`src/rtl/change_dispenser_pkg.sv`:
```
// Shared vending datapath definitions: money width, coin encodings/values, dispenser states.
package change_pkg;

    localparam int unsigned MONEY_W = 7;
    typedef logic [MONEY_W-1:0] money_t;

    // Same 2-bit encoding as the datapath add/divisor selects.
    typedef enum logic [1:0] {
        COIN_1  = 2'b00,
        COIN_2  = 2'b01,
        COIN_10 = 2'b10,
        COIN_20 = 2'b11
    } coin_t;

    localparam money_t VAL_1  = 7'd1;
    localparam money_t VAL_2  = 7'd2;
    localparam money_t VAL_10 = 7'd10;
    localparam money_t VAL_20 = 7'd20;

    typedef enum logic [2:0] {
        ST_IDLE   = 3'd0,
        ST_SELECT = 3'd1,
        ST_REQ    = 3'd2,
        ST_REL    = 3'd3,
        ST_DONE   = 3'd4,
        ST_ERR    = 3'd5
    } state_t;

endpackage

```
`src/rtl/change_dispenser_if.sv`:
```
// Controller/hopper-facing signals of change_dispenser; err exists only with CHANGE_TIMEOUT_EN.
interface change_dispenser_if;

    logic                         start;
    logic [change_pkg::MONEY_W-1:0] amount;
    logic                         coin_ack;
    logic                         coin_req;
    logic [1:0]                   coin_type;
    logic                         busy;
    logic                         done;
    logic [change_pkg::MONEY_W-1:0] remaining;
    logic [change_pkg::MONEY_W-1:0] coins_out;
`ifdef CHANGE_TIMEOUT_EN
    logic                         err;
`endif

    modport slave (
        input  start, amount, coin_ack,
        output coin_req, coin_type, busy, done, remaining, coins_out
`ifdef CHANGE_TIMEOUT_EN
        , err
`endif
    );

    modport master (
        output start, amount, coin_ack,
        input  coin_req, coin_type, busy, done, remaining, coins_out
`ifdef CHANGE_TIMEOUT_EN
        , err
`endif
    );

endinterface

```
`src/rtl/change_dispenser_coin_selector.sv`:
```
// Greedy coin choice: largest denomination not exceeding the amount still owed.
module coin_selector
    import change_pkg::*;
(
    input  money_t remaining,
    output coin_t  coin_type,
    output money_t denom
);

    always_comb begin
        coin_type = COIN_1;
        denom     = VAL_1;
        if (remaining >= VAL_20) begin
            coin_type = COIN_20;
            denom     = VAL_20;
        end else if (remaining >= VAL_10) begin
            coin_type = COIN_10;
            denom     = VAL_10;
        end else if (remaining >= VAL_2) begin
            coin_type = COIN_2;
            denom     = VAL_2;
        end
    end

endmodule

```
`src/rtl/change_dispenser.sv`:
```
// Pays out change as coins over a four-phase req/ack hopper handshake.
// Optional ack watchdog and ERR state enabled by defining CHANGE_TIMEOUT_EN.
module change_dispenser
    import change_pkg::*;
#(
    parameter int unsigned ACK_TIMEOUT = 255
) (
    input logic CLK,
    input logic RST_N,
    change_dispenser_if.slave bus
);

    if (ACK_TIMEOUT < 1 || ACK_TIMEOUT > 255) begin : g_cfg_check
        $error("change_dispenser: ACK_TIMEOUT must be within 1..255");
    end

    state_t state, state_n;
    money_t remaining_q, coins_q, denom_q, sel_denom;
    coin_t  coin_q, sel_type;
    logic   req_q, busy_q, done_q;

    coin_selector u_sel (
        .remaining (remaining_q),
        .coin_type (sel_type),
        .denom     (sel_denom)
    );

`ifdef CHANGE_TIMEOUT_EN
    localparam logic [7:0] ACK_LIMIT = 8'(ACK_TIMEOUT - 1);
    logic [7:0] wdog_q;
    logic       err_q;
`endif

    always_comb begin
        state_n = state;
        case (state)
            ST_IDLE:   if (bus.start) state_n = ST_SELECT;
            ST_SELECT: state_n = (remaining_q == '0) ? ST_DONE : ST_REQ;
            ST_REQ: begin
                if (bus.coin_ack) state_n = ST_REL;
`ifdef CHANGE_TIMEOUT_EN
                else if (wdog_q == ACK_LIMIT) state_n = ST_ERR;
`endif
            end
            ST_REL:    if (!bus.coin_ack) state_n = ST_SELECT;
            ST_DONE:   state_n = ST_IDLE;
`ifdef CHANGE_TIMEOUT_EN
            ST_ERR:    if (bus.start) state_n = ST_SELECT;
`endif
            default:   state_n = ST_IDLE;
        endcase
    end

    // Output flags are registered from the next state so they align with the state register.
    always_ff @(posedge CLK or negedge RST_N) begin
        if (!RST_N) begin
            state       <= ST_IDLE;
            req_q       <= 1'b0;
            busy_q      <= 1'b0;
            done_q      <= 1'b0;
            remaining_q <= '0;
            coins_q     <= '0;
            denom_q     <= '0;
            coin_q      <= COIN_1;
        end else begin
            state  <= state_n;
            req_q  <= (state_n == ST_REQ);
            busy_q <= (state_n != ST_IDLE);
            done_q <= (state_n == ST_DONE);
            if ((state == ST_IDLE || state == ST_ERR) && bus.start) begin
                remaining_q <= bus.amount;
                coins_q     <= '0;
            end
            if (state == ST_SELECT && remaining_q != '0) begin
                coin_q  <= sel_type;
                denom_q <= sel_denom;
            end
            if (state == ST_REL && !bus.coin_ack) begin
                remaining_q <= remaining_q - denom_q;
                coins_q     <= coins_q + money_t'(1);
            end
        end
    end

`ifdef CHANGE_TIMEOUT_EN
    always_ff @(posedge CLK or negedge RST_N) begin
        if (!RST_N) begin
            wdog_q <= '0;
            err_q  <= 1'b0;
        end else begin
            err_q <= (state_n == ST_ERR);
            if (state != ST_REQ) wdog_q <= '0;
            else                 wdog_q <= wdog_q + 8'd1;
        end
    end

    assign bus.err = err_q;
`endif

    assign bus.coin_req  = req_q;
    assign bus.coin_type = coin_q;
    assign bus.busy      = busy_q;
    assign bus.done      = done_q;
    assign bus.remaining = remaining_q;
    assign bus.coins_out = coins_q;

endmodule

```
`src/flat_wrapper.sv`:
```
// flat-port wrapper written by rule: the top's interface ports become plain ports
module change_dispenser_flat import change_pkg::*;
#(
    parameter int unsigned ACK_TIMEOUT = 255
)
  (CLK, RST_N, bus_start, bus_amount, bus_coin_ack, bus_coin_req, bus_coin_type, bus_busy, bus_done, bus_remaining, bus_coins_out);
  change_dispenser_if bus_i ();
  input logic CLK;
  input logic RST_N;
  input wire logic [$bits(bus_i.start)-1:0] bus_start;
  input wire logic [$bits(bus_i.amount)-1:0] bus_amount;
  input wire logic [$bits(bus_i.coin_ack)-1:0] bus_coin_ack;
  output wire logic [$bits(bus_i.coin_req)-1:0] bus_coin_req;
  output wire logic [$bits(bus_i.coin_type)-1:0] bus_coin_type;
  output wire logic [$bits(bus_i.busy)-1:0] bus_busy;
  output wire logic [$bits(bus_i.done)-1:0] bus_done;
  output wire logic [$bits(bus_i.remaining)-1:0] bus_remaining;
  output wire logic [$bits(bus_i.coins_out)-1:0] bus_coins_out;
  assign bus_i.start = bus_start;
  assign bus_i.amount = bus_amount;
  assign bus_i.coin_ack = bus_coin_ack;
  assign bus_coin_req = bus_i.coin_req;
  assign bus_coin_type = bus_i.coin_type;
  assign bus_busy = bus_i.busy;
  assign bus_done = bus_i.done;
  assign bus_remaining = bus_i.remaining;
  assign bus_coins_out = bus_i.coins_out;
  change_dispenser #(.ACK_TIMEOUT(ACK_TIMEOUT)) u_core (.CLK(CLK), .RST_N(RST_N), .bus(bus_i));
endmodule
```
`config.mk`:
```
export PLATFORM = ihp-sg13g2
export DESIGN_NAME = change_dispenser_flat
export DESIGN_NICKNAME = d
export VERILOG_FILES = /design/src/rtl/change_dispenser_pkg.sv /design/src/rtl/change_dispenser_if.sv /design/src/rtl/change_dispenser_coin_selector.sv /design/src/rtl/change_dispenser.sv /design/src/flat_wrapper.sv
export SDC_FILE = /design/constraint.sdc
export NUM_CORES = 1
export LEC_CHECK = 0
export ABC_CLOCK_PERIOD_IN_PS = 1500
export BUFFER_PORTS_ARGS = -buffer_cell sg13g2_buf_1
export CAP_MARGIN = 30
export CORE_ASPECT_RATIO = 0.8
export CORE_MARGIN = 24
export CORE_UTILIZATION = 57
export DETAILED_ROUTE_END_ITERATION = 7
export HOLD_SLACK_MARGIN = 0.15
export PLACE_DENSITY = 0.82
export SETUP_SLACK_MARGIN = 0.4
export SKIP_LAST_GASP = 1
export SLEW_MARGIN = 5
export SYNTH_ARGS = -nofsm -noshare
export SYNTH_HDL_FRONTEND = slang
export SYNTH_SLANG_ARGS = --single-unit
```
`constraint.sdc`:
```
create_clock -name CLK -period 1.5 [get_ports CLK]
set_input_delay 0.225 -clock CLK [delete_from_list [all_inputs] [get_ports CLK]]
set_output_delay 0.225 -clock CLK [all_outputs]
set_load 0.01 [all_outputs]
```
==> results.ini, run 1 <==
[clock_network]
cts.sinks = 25
cts_tree = done
clkTransAtPathRegs_ns = 0.05
htreeDepth = 2
clock-root-buffer = buf_4
numCtsBuffers = 5
cts_buffer_depth = 2
clock_latency_ns = 0.20

[sta]
rsz0062_at_grt = yes
tightest_slew_ns = 0.2689
drv_slew = 0
setup_viol = 0
relSlewSlack_pct = 89.28
drv_fanout = 0
hold_violations = 0
timing.final.ws_setup_ns = 0.4086
fin_crit_sh_pct = 72.76
fin_skew_ns = 0.006318
finalSetupTns_ns = 0
clock.fmax_mhz = 916.2
finalCriticalPeriod_ns = 1.091

[power_and_ir_drop]
swShare_pct = 35.74
power_frac_seq_pct = 45.1
ir_drop_v = 0.008904
power_leakage_nw = 100.9
power_frac_comb_pct = 45.8
pwr_density_cell_nw_per_um2 = 867.4
p_clk_share_pct = 9.0
p_int_w = 0.002014
switchingPower_w = 0.001120

[place]
place_congestion = 0.5445
dpl.cell_count = 239
numPortBuffers = 29
place_ws_ns = 0.2576
hpwl_mm = 4.985

[critical_path]
critPathCaptureType = flop
crit_start = u_core.state[1]
r2r_start = u_core.state[1]
crit_path_end = u_core.bus.remaining[3]
rr_worst_depth = 5
r2r-end = u_core.bus.remaining[3]
worstSetupPathType = flop to flop
cp_max_fo = 8
start_kind = flop
crit_required_ns = 1.58
crit_arrival_ns = 1.18
reg2reg_slack_ns = 0.41

[floorplan]
dieArea_um2 = 14460
ios = 30
core_um2 = 4848
die_w_um = 128.6
die_y_um = 112.5
start_util_pct = 61.08
rows = 16
tapCellCount = 0

[global_route]
grt_max_degree = 9
antenna_found_initial = 0
grt_pass1_wl_mm = 10.45
grtUsageTotal_pct = 6.374
grt-ovfl-total = 0
grt_pass1_vias = 1705

[yosys]
ys_seq_area_share_pct = 41.36
syn_area_um2 = 2961
syn_nets = 212
netlist.area_leader.share_pct = 41.36
yosys_warnings = 1
yosys.cell_types.count = 35
yosys_register_bits = 25
synthCells = 201
synthFlopType = dfrbpq_1
synth_area_leaders = dfrbpq_1 41%, o21ai_1 8.0%, nand2_1 5.6%
yosys.area.top_type = dfrbpq_1
syn_avg_cell_area_um2 = 14.73

[status]
status = finished clean

[layout]
stdcell_count = 271
num-nets-final = 281
diodes = 0
post-route-util_pct = 74.55
area_growth_syn_to_layout_pct = 22.06
drive_gt1_share_pct = 17.71

[routing]
drt.antenna.violating_nets = 0
routed_wirelength_mm = 6.949
route.detailed.drc = 0
dr.pass1.iters = 4
vias = 1808
routedWlPerCell_um = 25.64
drtIter0Drc = 150
viasPerCell = 6.672

[min_path]
hp-class = input port to flop

[job]
maxCapViolations = 0

==> metrics by stage <==
stage               cell area [um^2]  hold slack, ns  power, W
floorplan                       2961          0.2829  0.002241
CTS                             3366          0.2138  0.002898
global placement                3182          0.2823  0.002480
finish                          3614          0.2152  0.003135
detailed placement              3182          0.2885  0.002546
global route                    3614          0.2271  0.003332
==> power by group through the flow <==
stage	combinational (W)	sequential, W	clock, W
finish	0.00144	0.00142	0.000283
global route	0.00158	0.00144	0.000305
CTS	0.00122	0.00140	0.000284
detailed placement	0.00115	0.00140	0
global placement	0.00110	0.00138	0
floorplan	0.000854	0.00139	0
==> cell usage after synthesis, drive strengths merged (2+ instances only) <==
cell type,count
nand4,9
a21o,8
and2,6
dfrbpq,25
mux2,3
a221oi,6
nor4,5
o21ai,26
nor3,6
nand3,9
or3,2
buf,11
nor2b,5
a21oi,14
xor2,2
inv,7
nand3b,2
nand2b,7
nand2,24
nor2,19
==> worst max-delay path: stages (launching register included) <==
cell      delay [ns]
dfrbpq_2        0.24
nor2b_2         0.16
and2_2          0.17
nand3_1         0.12
a221oi_1        0.16
or3_1           0.12
==> state kept, by name, summed over array words and instances (netlist names) <==
name and cells:
u_core.denom_q 4, u_core.bus.coin_req 1, u_core.bus.remaining 7, u_core.bus.coins_out 7, u_core.bus.coin_type 2, u_core.bus.done 1, u_core.bus.busy 1, u_core.state 2
==> routing by layer <==
| layer | wire length, um | part of all wire, % | vias up | GRT usage, % |
|---|---|---|---|---|
| Metal5 | 28 | 0.40 | - | 0 |
| Metal2 | 3397 | 49 | 821 | 16.33 |
| Metal3 | 2962 | 43 | 109 | 9.892 |
| Metal1 | - | - | 874 | - |
| Metal4 | 561 | 8.1 | 4 | 0 |
==> how the worst min path moves through the flow <==
stage	startpoint	end	slack, ns	cells after the start
floorplan	u_core.denom_q[1]	u_core.denom_q[1]	0.28	2
global placement	u_core.bus.coins_out[6]	u_core.bus.coins_out[6]	0.28	1
detailed placement	u_core.bus.coins_out[6]	u_core.bus.coins_out[6]	0.29	1
CTS	bus_start	u_core.state[0]	0.21	3
global route	bus_start	u_core.state[0]	0.23	3
finish	bus_start	u_core.state[0]	0.22	3
==> cells in the final DEF (no fill, tap or decap), types with 7 or more instances in the layout <==
| cell | n |
|---|---|
| nand4_1 | 9 |
| buf_4 | 9 |
| nor2_1 | 17 |
| o21ai_1 | 26 |
| buf_1 | 58 |
| nand2_1 | 22 |
| a21oi_1 | 13 |
| dfrbpq_2 | 9 |
| a21o_1 | 7 |
| nand3_1 | 9 |
| inv_1 | 7 |
| dfrbpq_1 | 16 |
==> layout make-up <==
type / instances / area, um^2
inverter: 7 / 43.55
clock buffer: 5 / 72.58
sequential: 25 / 1241
multi-input combinational: 158 / 1589
clock inverter: 3 / 16.33
fill: 216 / 1234
timing repair buffer: 73 / 651.4
==> kinds of logic after synthesis <==
| family | share of synthesized area, % |
|---|---|
| mux | 1.838 |
| xor+xnor | 1.471 |
| simple gates | 30.09 |
| buf+inv | 6.066 |
| compound gates | 19.18 |
| flops | 41.36 |
==> what timing repair did <==
item,CTS,global route
hold buffers,0,0
setup buffers,9,15
gates resized for setup,11,26
endpoints found under the setup margin,19,19
pin swaps,3,14
Power figures use the tool's default switching activity.
==> inputs of run 2 (changes only) <==
Settings changed: ABC_CLOCK_PERIOD_IN_PS 1500 to 900, CORE_UTILIZATION 57 to 51, PLACE_DENSITY 0.82 to 0.77.
Clock period 1.5 ns to 0.9 ns, I/O delays scaled along.
==> results.ini, run 2 (synthesized netlist as in run 1, its figures left out) <==
[power_and_ir_drop]
ir_drop_v = 0.01604  ; was 0.008904 V
swShare_pct = 34.88  ; was 35.74%
power_leakage_nw = 104.9  ; was 100.9 nW
p_clk_share_pct = 7.5  ; was 9.0%
p_int_w = 0.004129  ; was 0.002014 W
pwr_density_cell_nw_per_um2 = 1407  ; was 867.4 nW/um^2
power_frac_seq_pct = 36.5  ; was 45.1%
switchingPower_w = 0.002211  ; was 0.001120 W
power_frac_comb_pct = 56.0  ; was 45.8%

[routing]
drtIter0Drc = 250  ; was 150
wl_metal2_mm = 4.355  ; was 3.397 mm
routedWlPerCell_um = 24.74  ; was 25.64 um
dr.pass1.iters = 4  ; unchanged
route.detailed.drc = 0  ; unchanged
routed_wirelength_mm = 8.114  ; was 6.949 mm
viasPerCell = 6.110  ; was 6.672
dr_wl_metal4_um = 485  ; was 561 um
drt.antenna.violating_nets = 0  ; unchanged
dr_wl_metal3_mm = 3.273  ; was 2.962 mm
vias = 2004  ; was 1808

[critical_path]
critical_path.top_delay_family = compound AO/OA/AOI/OAI gates  ; was simple AND/OR/NAND/NOR gates
rr_worst_depth = 7  ; was 5
crit_top_cell = o21ai_1
slowest_stage = dfrbpq_2  ; unchanged
critPathBufInv = 2  ; was 0
r2r-end = u_core.bus.remaining[1]  ; was u_core.bus.remaining[3]
max_stage_delay_ns = 0.20  ; was 0.24 ns
start_kind = flop  ; unchanged
r2r_start = u_core.bus.done  ; was u_core.state[1]
crit_required_ns = 0.98  ; was 1.58 ns
crit_arrival_ns = 1.16  ; was 1.18 ns
reg2reg_slack_ns = -0.18  ; was 0.41 ns
critPathCaptureType = flop  ; unchanged
worstSetupPathType = flop to flop  ; unchanged
cp_max_fo = 7  ; was 8
cp_cell_sequence = nand2b_2, o21ai_1, a21oi_2, buf_8, buf_8, o21ai_1, o21ai_1  ; was nor2b_2, and2_2, nand3_1, a221oi_1, or3_1

[floorplan]
die_w_um = 133.2  ; was 128.6 um
die_y_um = 116.2  ; was 112.5 um
ios = 30  ; unchanged
rows = 17  ; was 16
dieArea_um2 = 15470  ; was 14460 um^2
tapCellCount = 0  ; unchanged
core_um2 = 5460  ; was 4848 um^2
start_util_pct = 54.24  ; was 61.08%

[global_route]
grt_max_degree = 9  ; unchanged
antenna_found_initial = 0  ; unchanged
grt-ovfl-total = 0  ; unchanged
grt_pass1_wl_mm = 12.48  ; was 10.45 mm
grt_pass1_vias = 1977  ; was 1705
grtUsageTotal_pct = 6.985  ; was 6.374%

[layout]
drive_gt1_share_pct = 33.54  ; was 17.71%
final_cell_mix = 78 x buf_1, 26 x o21ai_1, 24 x buf_8  ; was 58 x buf_1, 26 x o21ai_1, 22 x nand2_1
diodes = 0  ; unchanged
area_growth_syn_to_layout_pct = 52.21  ; was 22.06%
num-nets-final = 338  ; was 281
stdcell_count = 328  ; was 271
final_area_um2 = 4507  ; was 3614 um^2
final_common_cell = buf_1  ; unchanged

[clock_network]
cts_tree = done  ; unchanged
cts_buffer_depth = 2  ; unchanged
cts.sinks = 25  ; unchanged
clock-root-buffer = buf_4  ; unchanged
clock_latency_ns = 0.20  ; about the same
htreeDepth = 2  ; unchanged
clkTransAtPathRegs_ns = 0.05  ; about the same
numCtsBuffers = 5  ; unchanged

[sta]
finalCriticalPeriod_ns = 1.076  ; was 1.091 ns
clock.fmax_mhz = 929.5  ; was 916.2 MHz
setup_viol = 22  ; was 0
fin_crit_sh_pct = 119.5  ; was 72.76%
relSlewSlack_pct = 91.56  ; was 89.28%
tightest_slew_ns = 0.2117  ; was 0.2689 ns
drv_slew = 0  ; unchanged
fin_skew_ns = 0.006313  ; was 0.006318 ns
rsz0062_at_grt = yes  ; unchanged
hold_violations = 0  ; unchanged
timing.final.ws_setup_ns = -0.1758  ; was 0.4086 ns
drv_fanout = 0  ; unchanged

[status]
status = complete, but fails checks  ; was finished clean
violations = negative setup slack

[place]
placed_cell_area_um2 = 3645  ; was 3182 um^2
place_congestion = 0.5295  ; was 0.5445
numPortBuffers = 29  ; unchanged
place_ws_ns = -0.1270  ; was 0.2576 ns
dpl.cell_count = 289  ; was 239
hpwl_mm = 5.215  ; was 4.985 mm

[min_path]
hp-class = input port to flop  ; unchanged
min_from = bus_amount[0]  ; was bus_start
hold_path_end = u_core.bus.remaining[0]  ; was u_core.state[0]
hold_depth = 3  ; unchanged

[job]
maxCapViolations = 0  ; unchanged

==> run 2: cell count changes in the layout (fill, tap and decap cells not counted), moves of 3 or more <==
cell,change
buf_8,+19
buf_1,+20
nor2_1,-3
nor2_2,+3
nand2_2,+8
dfrbpq_1,-10
nand2_1,-8
a21oi_2,+7
dfrbpq_2,+10
a21oi_1,-7
buf_2,+16
==> run 2: area by class of cell <==
type	count	area, um^2
Inverter	7	39.92
Multi-Input combinational cell	158	1669
Sequential cell	25	1259
Clock inverter	3	16.33
Timing Repair Buffer	130	1450
Clock buffer	5	72.58
Fill cell	201	952.6
==> run 2: worst min-delay path: stages <==
cell	delay, ns
buf_1	0.06
a21oi_1	0.07
o21ai_1	0.05
==> run 2: what timing repair did <==
action / CTS / global route
setup buffers: 23 / 8
endpoints found under the hold margin: 3 / 0
endpoints found under the setup margin: 52 / 44
pin swaps: 11 / 19
resized for setup: 75 / 25
==> run 2: power groups by stage <==
stage | clock, W | sequential [W] | combinational (W)
finish | 0.000478 | 0.00231 | 0.00355
global route | 0.000541 | 0.00235 | 0.00383
CTS | 0.000481 | 0.00229 | 0.00319
detailed placement | 0 | 0.00228 | 0.00243
global placement | 0 | 0.00227 | 0.00238
floorplan | 0 | 0.00235 | 0.00150
==> run 2: routing by layer <==
metal / GRT usage (%) / part of all wire, % / vias to the layer above
Metal1: - / - / 990
Metal2: 18.40 / 54 / 918
Metal3: 10.17 / 40 / 96
Metal4: 0.2916 / 6.0 / 0
Metal5: 0 / 0 / -
==> run 2: how the worst max path moves through the flow <==
stage	end	slack [ns]	depth (start not counted)	start
after floorplan	u_core.bus.remaining[3]	-0.13	5	u_core.bus.done
after CTS	u_core.bus.remaining[1]	-0.1	7	u_core.bus.done
after detailed placement	u_core.bus.remaining[6]	-0.13	6	u_core.state[1]
after global placement	u_core.bus.remaining[6]	-0.08	6	u_core.bus.remaining[2]
after global routing	u_core.bus.remaining[6]	-0.28	6	u_core.bus.done
final	u_core.bus.remaining[1]	-0.18	7	u_core.bus.done
==> run 2: through the flow <==
step | hold WS [ns] | util [%] | power [W] | setup TNS, ns
6_report | 0.1471 | 82.55 | 0.006340 | -2.494
5_1_grt | 0.1530 | 82.55 | 0.006724 | -3.926
4_1_cts | 0.1433 | 79.46 | 0.005962 | -1.134
3_5_place_dp | 0.2873 | 66.77 | 0.004713 | -1.273
3_3_place_gp | 0.2824 | 66.77 | 0.004641 | -0.7964
2_1_floorplan | 0.2320 | - | 0.003850 | -0.4641
==> inputs of run 3 (changes only) <==
Settings changed: ABC_AREA set to 1, CORE_UTILIZATION 51 to 49, PLACE_DENSITY 0.77 to 0.76, RECOVER_POWER set to 25.
==> results.ini, run 3 <==
[status]
status = complete, but fails checks  ; unchanged
violations = negative setup slack  ; unchanged

[sta]
hold_violations = 0  ; unchanged
fin_skew_ns = 0.005133  ; was 0.006313 ns
hold_slack_ns = 0.1724  ; was 0.1471 ns
drv_fanout = 0  ; unchanged
setup_viol = 24  ; was 22
drv_slew = 0  ; unchanged
relSlewSlack_pct = 90.53  ; was 91.56%
clock.fmax_mhz = 951.6  ; was 929.5 MHz
timing.final.ws_setup_ns = -0.1509  ; was -0.1758 ns
tightest_slew_ns = 0.2375  ; was 0.2117 ns
finalSetupTns_ns = -2.412  ; was -2.494 ns
finalCriticalPeriod_ns = 1.051  ; was 1.076 ns
fin_crit_sh_pct = 116.8  ; was 119.5%
rsz0062_at_grt = yes  ; unchanged

[power_and_ir_drop]
pwr_density_cell_nw_per_um2 = 1603  ; was 1407 nW/um^2
power_leakage_nw = 88.63  ; was 104.9 nW
power_frac_seq_pct = 37.4  ; was 36.5%
switchingPower_w = 0.002159  ; was 0.002211 W
power_frac_comb_pct = 55.4  ; was 56.0%
swShare_pct = 33.67  ; was 34.88%
p_clk_share_pct = 7.2  ; was 7.5%
ir_drop_v = 0.01738  ; was 0.01604 V
p_int_w = 0.004252  ; was 0.004129 W

[floorplan]
die_w_um = 127.4  ; was 133.2 um
die_y_um = 111.5  ; was 116.2 um
core_um2 = 4790  ; was 5460 um^2
tapCellCount = 0  ; unchanged
ios = 30  ; unchanged
rows = 16  ; was 17
start_util_pct = 51.55  ; was 54.24%
dieArea_um2 = 14200  ; was 15470 um^2

[place]
hpwl_mm = 4.407  ; was 5.215 mm
numPortBuffers = 29  ; unchanged
place_congestion = 0.5077  ; was 0.5295

[routing]
dr_wl_metal3_mm = 2.782  ; was 3.273 mm
vias = 1654  ; was 2004
drtIter0Drc = 83  ; was 250
routed_wirelength_mm = 6.482  ; was 8.114 mm
routedWlPerCell_um = 21.32  ; was 24.74 um
route.detailed.drc = 0  ; unchanged
viasPerCell = 5.441  ; was 6.110
wl_metal2_mm = 3.405  ; was 4.355 mm
dr.pass1.iters = 4  ; unchanged
drt.antenna.violating_nets = 0  ; unchanged
dr_wl_metal4_um = 294  ; was 485 um

[clock_network]
clkTransAtPathRegs_ns = 0.05  ; about the same
cts_buffer_depth = 2  ; unchanged
numCtsBuffers = 5  ; unchanged
clock-root-buffer = buf_4  ; unchanged
cts.sinks = 25  ; unchanged
clock_latency_ns = 0.20  ; about the same
cts_tree = done  ; unchanged
htreeDepth = 2  ; unchanged

[yosys]
synth_commonest_cells = 32 x nand2_1, 25 x dfrbpq_1, 23 x o21ai_1, 22 x inv_1, 17 x nor2_1  ; was 26 x o21ai_1, 25 x dfrbpq_1, 23 x nand2_1, 19 x nor2_1, 13 x a21oi_1
ys_seq_area_share_pct = 49.60  ; was 41.36%
yosys.cell_types.count = 25  ; was 35
syn_avg_cell_area_um2 = 14.36  ; was 14.73 um^2
syn_area_um2 = 2469  ; was 2961 um^2
synth_area_leaders = dfrbpq_1 50%, nand2_1 9.4%, o21ai_1 8.5%  ; was dfrbpq_1 41%, o21ai_1 8.0%, nand2_1 5.6%
yosys_register_bits = 25  ; unchanged
yosys.area.top_type = dfrbpq_1  ; unchanged
yosys_warnings = 1  ; unchanged
syn_nets = 183  ; was 212
synth.most_common_cell = nand2_1  ; was o21ai_1
netlist.area_leader.share_pct = 49.60  ; was 41.36%
synthFlopType = dfrbpq_1  ; unchanged
synthCells = 172  ; was 201

[layout]
num-nets-final = 314  ; was 338
diodes = 0  ; unchanged
area_growth_syn_to_layout_pct = 61.94  ; was 52.21%
final_common_cell = buf_1  ; unchanged
drive_gt1_share_pct = 36.84  ; was 33.54%
final_cell_mix = 86 x buf_1, 23 x o21ai_1, 22 x nand2_1  ; was 78 x buf_1, 26 x o21ai_1, 24 x buf_8

[global_route]
grt-ovfl-total = 0  ; unchanged
grt_pass1_vias = 1629  ; was 1977
grt_pass1_wl_mm = 9.561  ; was 12.48 mm
grt_max_degree = 9  ; unchanged
antenna_found_initial = 0  ; unchanged
grtUsageTotal_pct = 5.965  ; was 6.985%

[critical_path]
critPathCaptureType = flop  ; unchanged
start_kind = flop  ; unchanged
rr_worst_depth = 12  ; was 7
crit_arrival_ns = 1.13  ; was 1.16 ns
worstSetupPathType = flop to flop  ; unchanged
crit_required_ns = 0.98  ; about the same
cp_max_fo = 3  ; was 7

[min_path]
hp-class = input port to flop  ; unchanged
hold_depth = 3  ; unchanged

[job]
maxCapViolations = 0  ; unchanged

-- run 3: cell count changes after synthesis, sizes merged, moves of 6 or more --
cell    before  now
buf         11    3
a21oi       14    8
and2         6    0
nand3        9    3
inv          7   25
nand2       24   40
a21o         8    1
a221oi       6    0
nand4        9    1
-- run 3: power groups by stage --
stage | Combinational (W) | Clock, W | Sequential (W)
floorplan | 0.00128 | 0 | 0.00247
finish | 0.00355 | 0.000462 | 0.00240
global placement | 0.00216 | 0 | 0.00237
detailed placement | 0.00227 | 0 | 0.00240
global route | 0.00385 | 0.000510 | 0.00243
CTS | 0.00288 | 0.000473 | 0.00237
-- run 3: critical path: stages (launching register included) --
cell      delay [ns]
dfrbpq_2        0.20
inv_4           0.03
nor2_2          0.06
o21ai_1         0.10
nand2_2         0.05
nand2_2         0.05
nand2_2         0.03
nand2_2         0.06
nand2_2         0.04
nand2_1         0.08
o21ai_1         0.11
nand2_1         0.07
nand2_1         0.04
-- run 3: final cells by class --
class,instances,area (um^2)
Clock buffer,5,72.58
Clock inverter,3,16.33
Fill cell,177,791.1
Inverter,25,172.4
Multi-Input combinational cell,119,1198
Sequential cell,25,1248
Timing Repair Buffer,127,1292
-- run 3: final timing paths --
| kind | start | to | slack [ns] |
|---|---|---|---|
| max in group asynchronous | RST_N | u_core.denom_q[1] | 0.38 |
| worst min register to register | u_core.denom_q[3] | u_core.denom_q[3] | 0.34 |
| worst max register to register | u_core.denom_q[0] | u_core.bus.remaining[6] | -0.15 |
| worst max-delay path | u_core.denom_q[0] | u_core.bus.remaining[6] | -0.15 |
| worst min-delay path | bus_amount[4] | u_core.bus.remaining[4] | 0.17 |
| min in group asynchronous | RST_N | u_core.bus.coins_out[6] | 0.22 |
-- run 3: cell families (layout without fill, tap and decap cells) --
kind of cell	count (synthesis)	in the layout	share of synthesized area, %
buf+inv	28	160	7.422
compound gates	37	37	14.10
simple gates	79	79	27.11
flops	25	25	49.60
xor+xnor	3	3	1.764
-- run 3: through the flow --
stage / util, % / power [W] / setup slack (ns) / instances / area [um^2]
after floorplan: - / 0.003749 / -0.05525 / 172 / 2609
after global placement: 66.59 / 0.004537 / -0.06045 / 255 / 3190
after detailed placement: 66.59 / 0.004663 / -0.1055 / 255 / 3190
after CTS: 76.59 / 0.005728 / -0.1134 / 290 / 3669
after global routing: 83.48 / 0.006787 / -0.2258 / 304 / 3999
final: 83.48 / 0.006411 / -0.1509 / 304 / 3999
-- run 3: repair_timing --
item | in CTS | in global routing
hold buffers | 0 | 0
pin swaps | 13 | 16
gates resized for setup | 40 | 35
setup buffers | 27 | 14
hold endpoints to repair | 0 | 0
endpoints found under the setup margin | 44 | 44
-- run 3: layer usage --
layer	track usage, %	vias up	share of wire, %
Metal5	0	-	0
Metal4	0.3617	0	4.5
Metal3	9.586	49	43
Metal2	14.47	767	53
Metal1	-	838	-
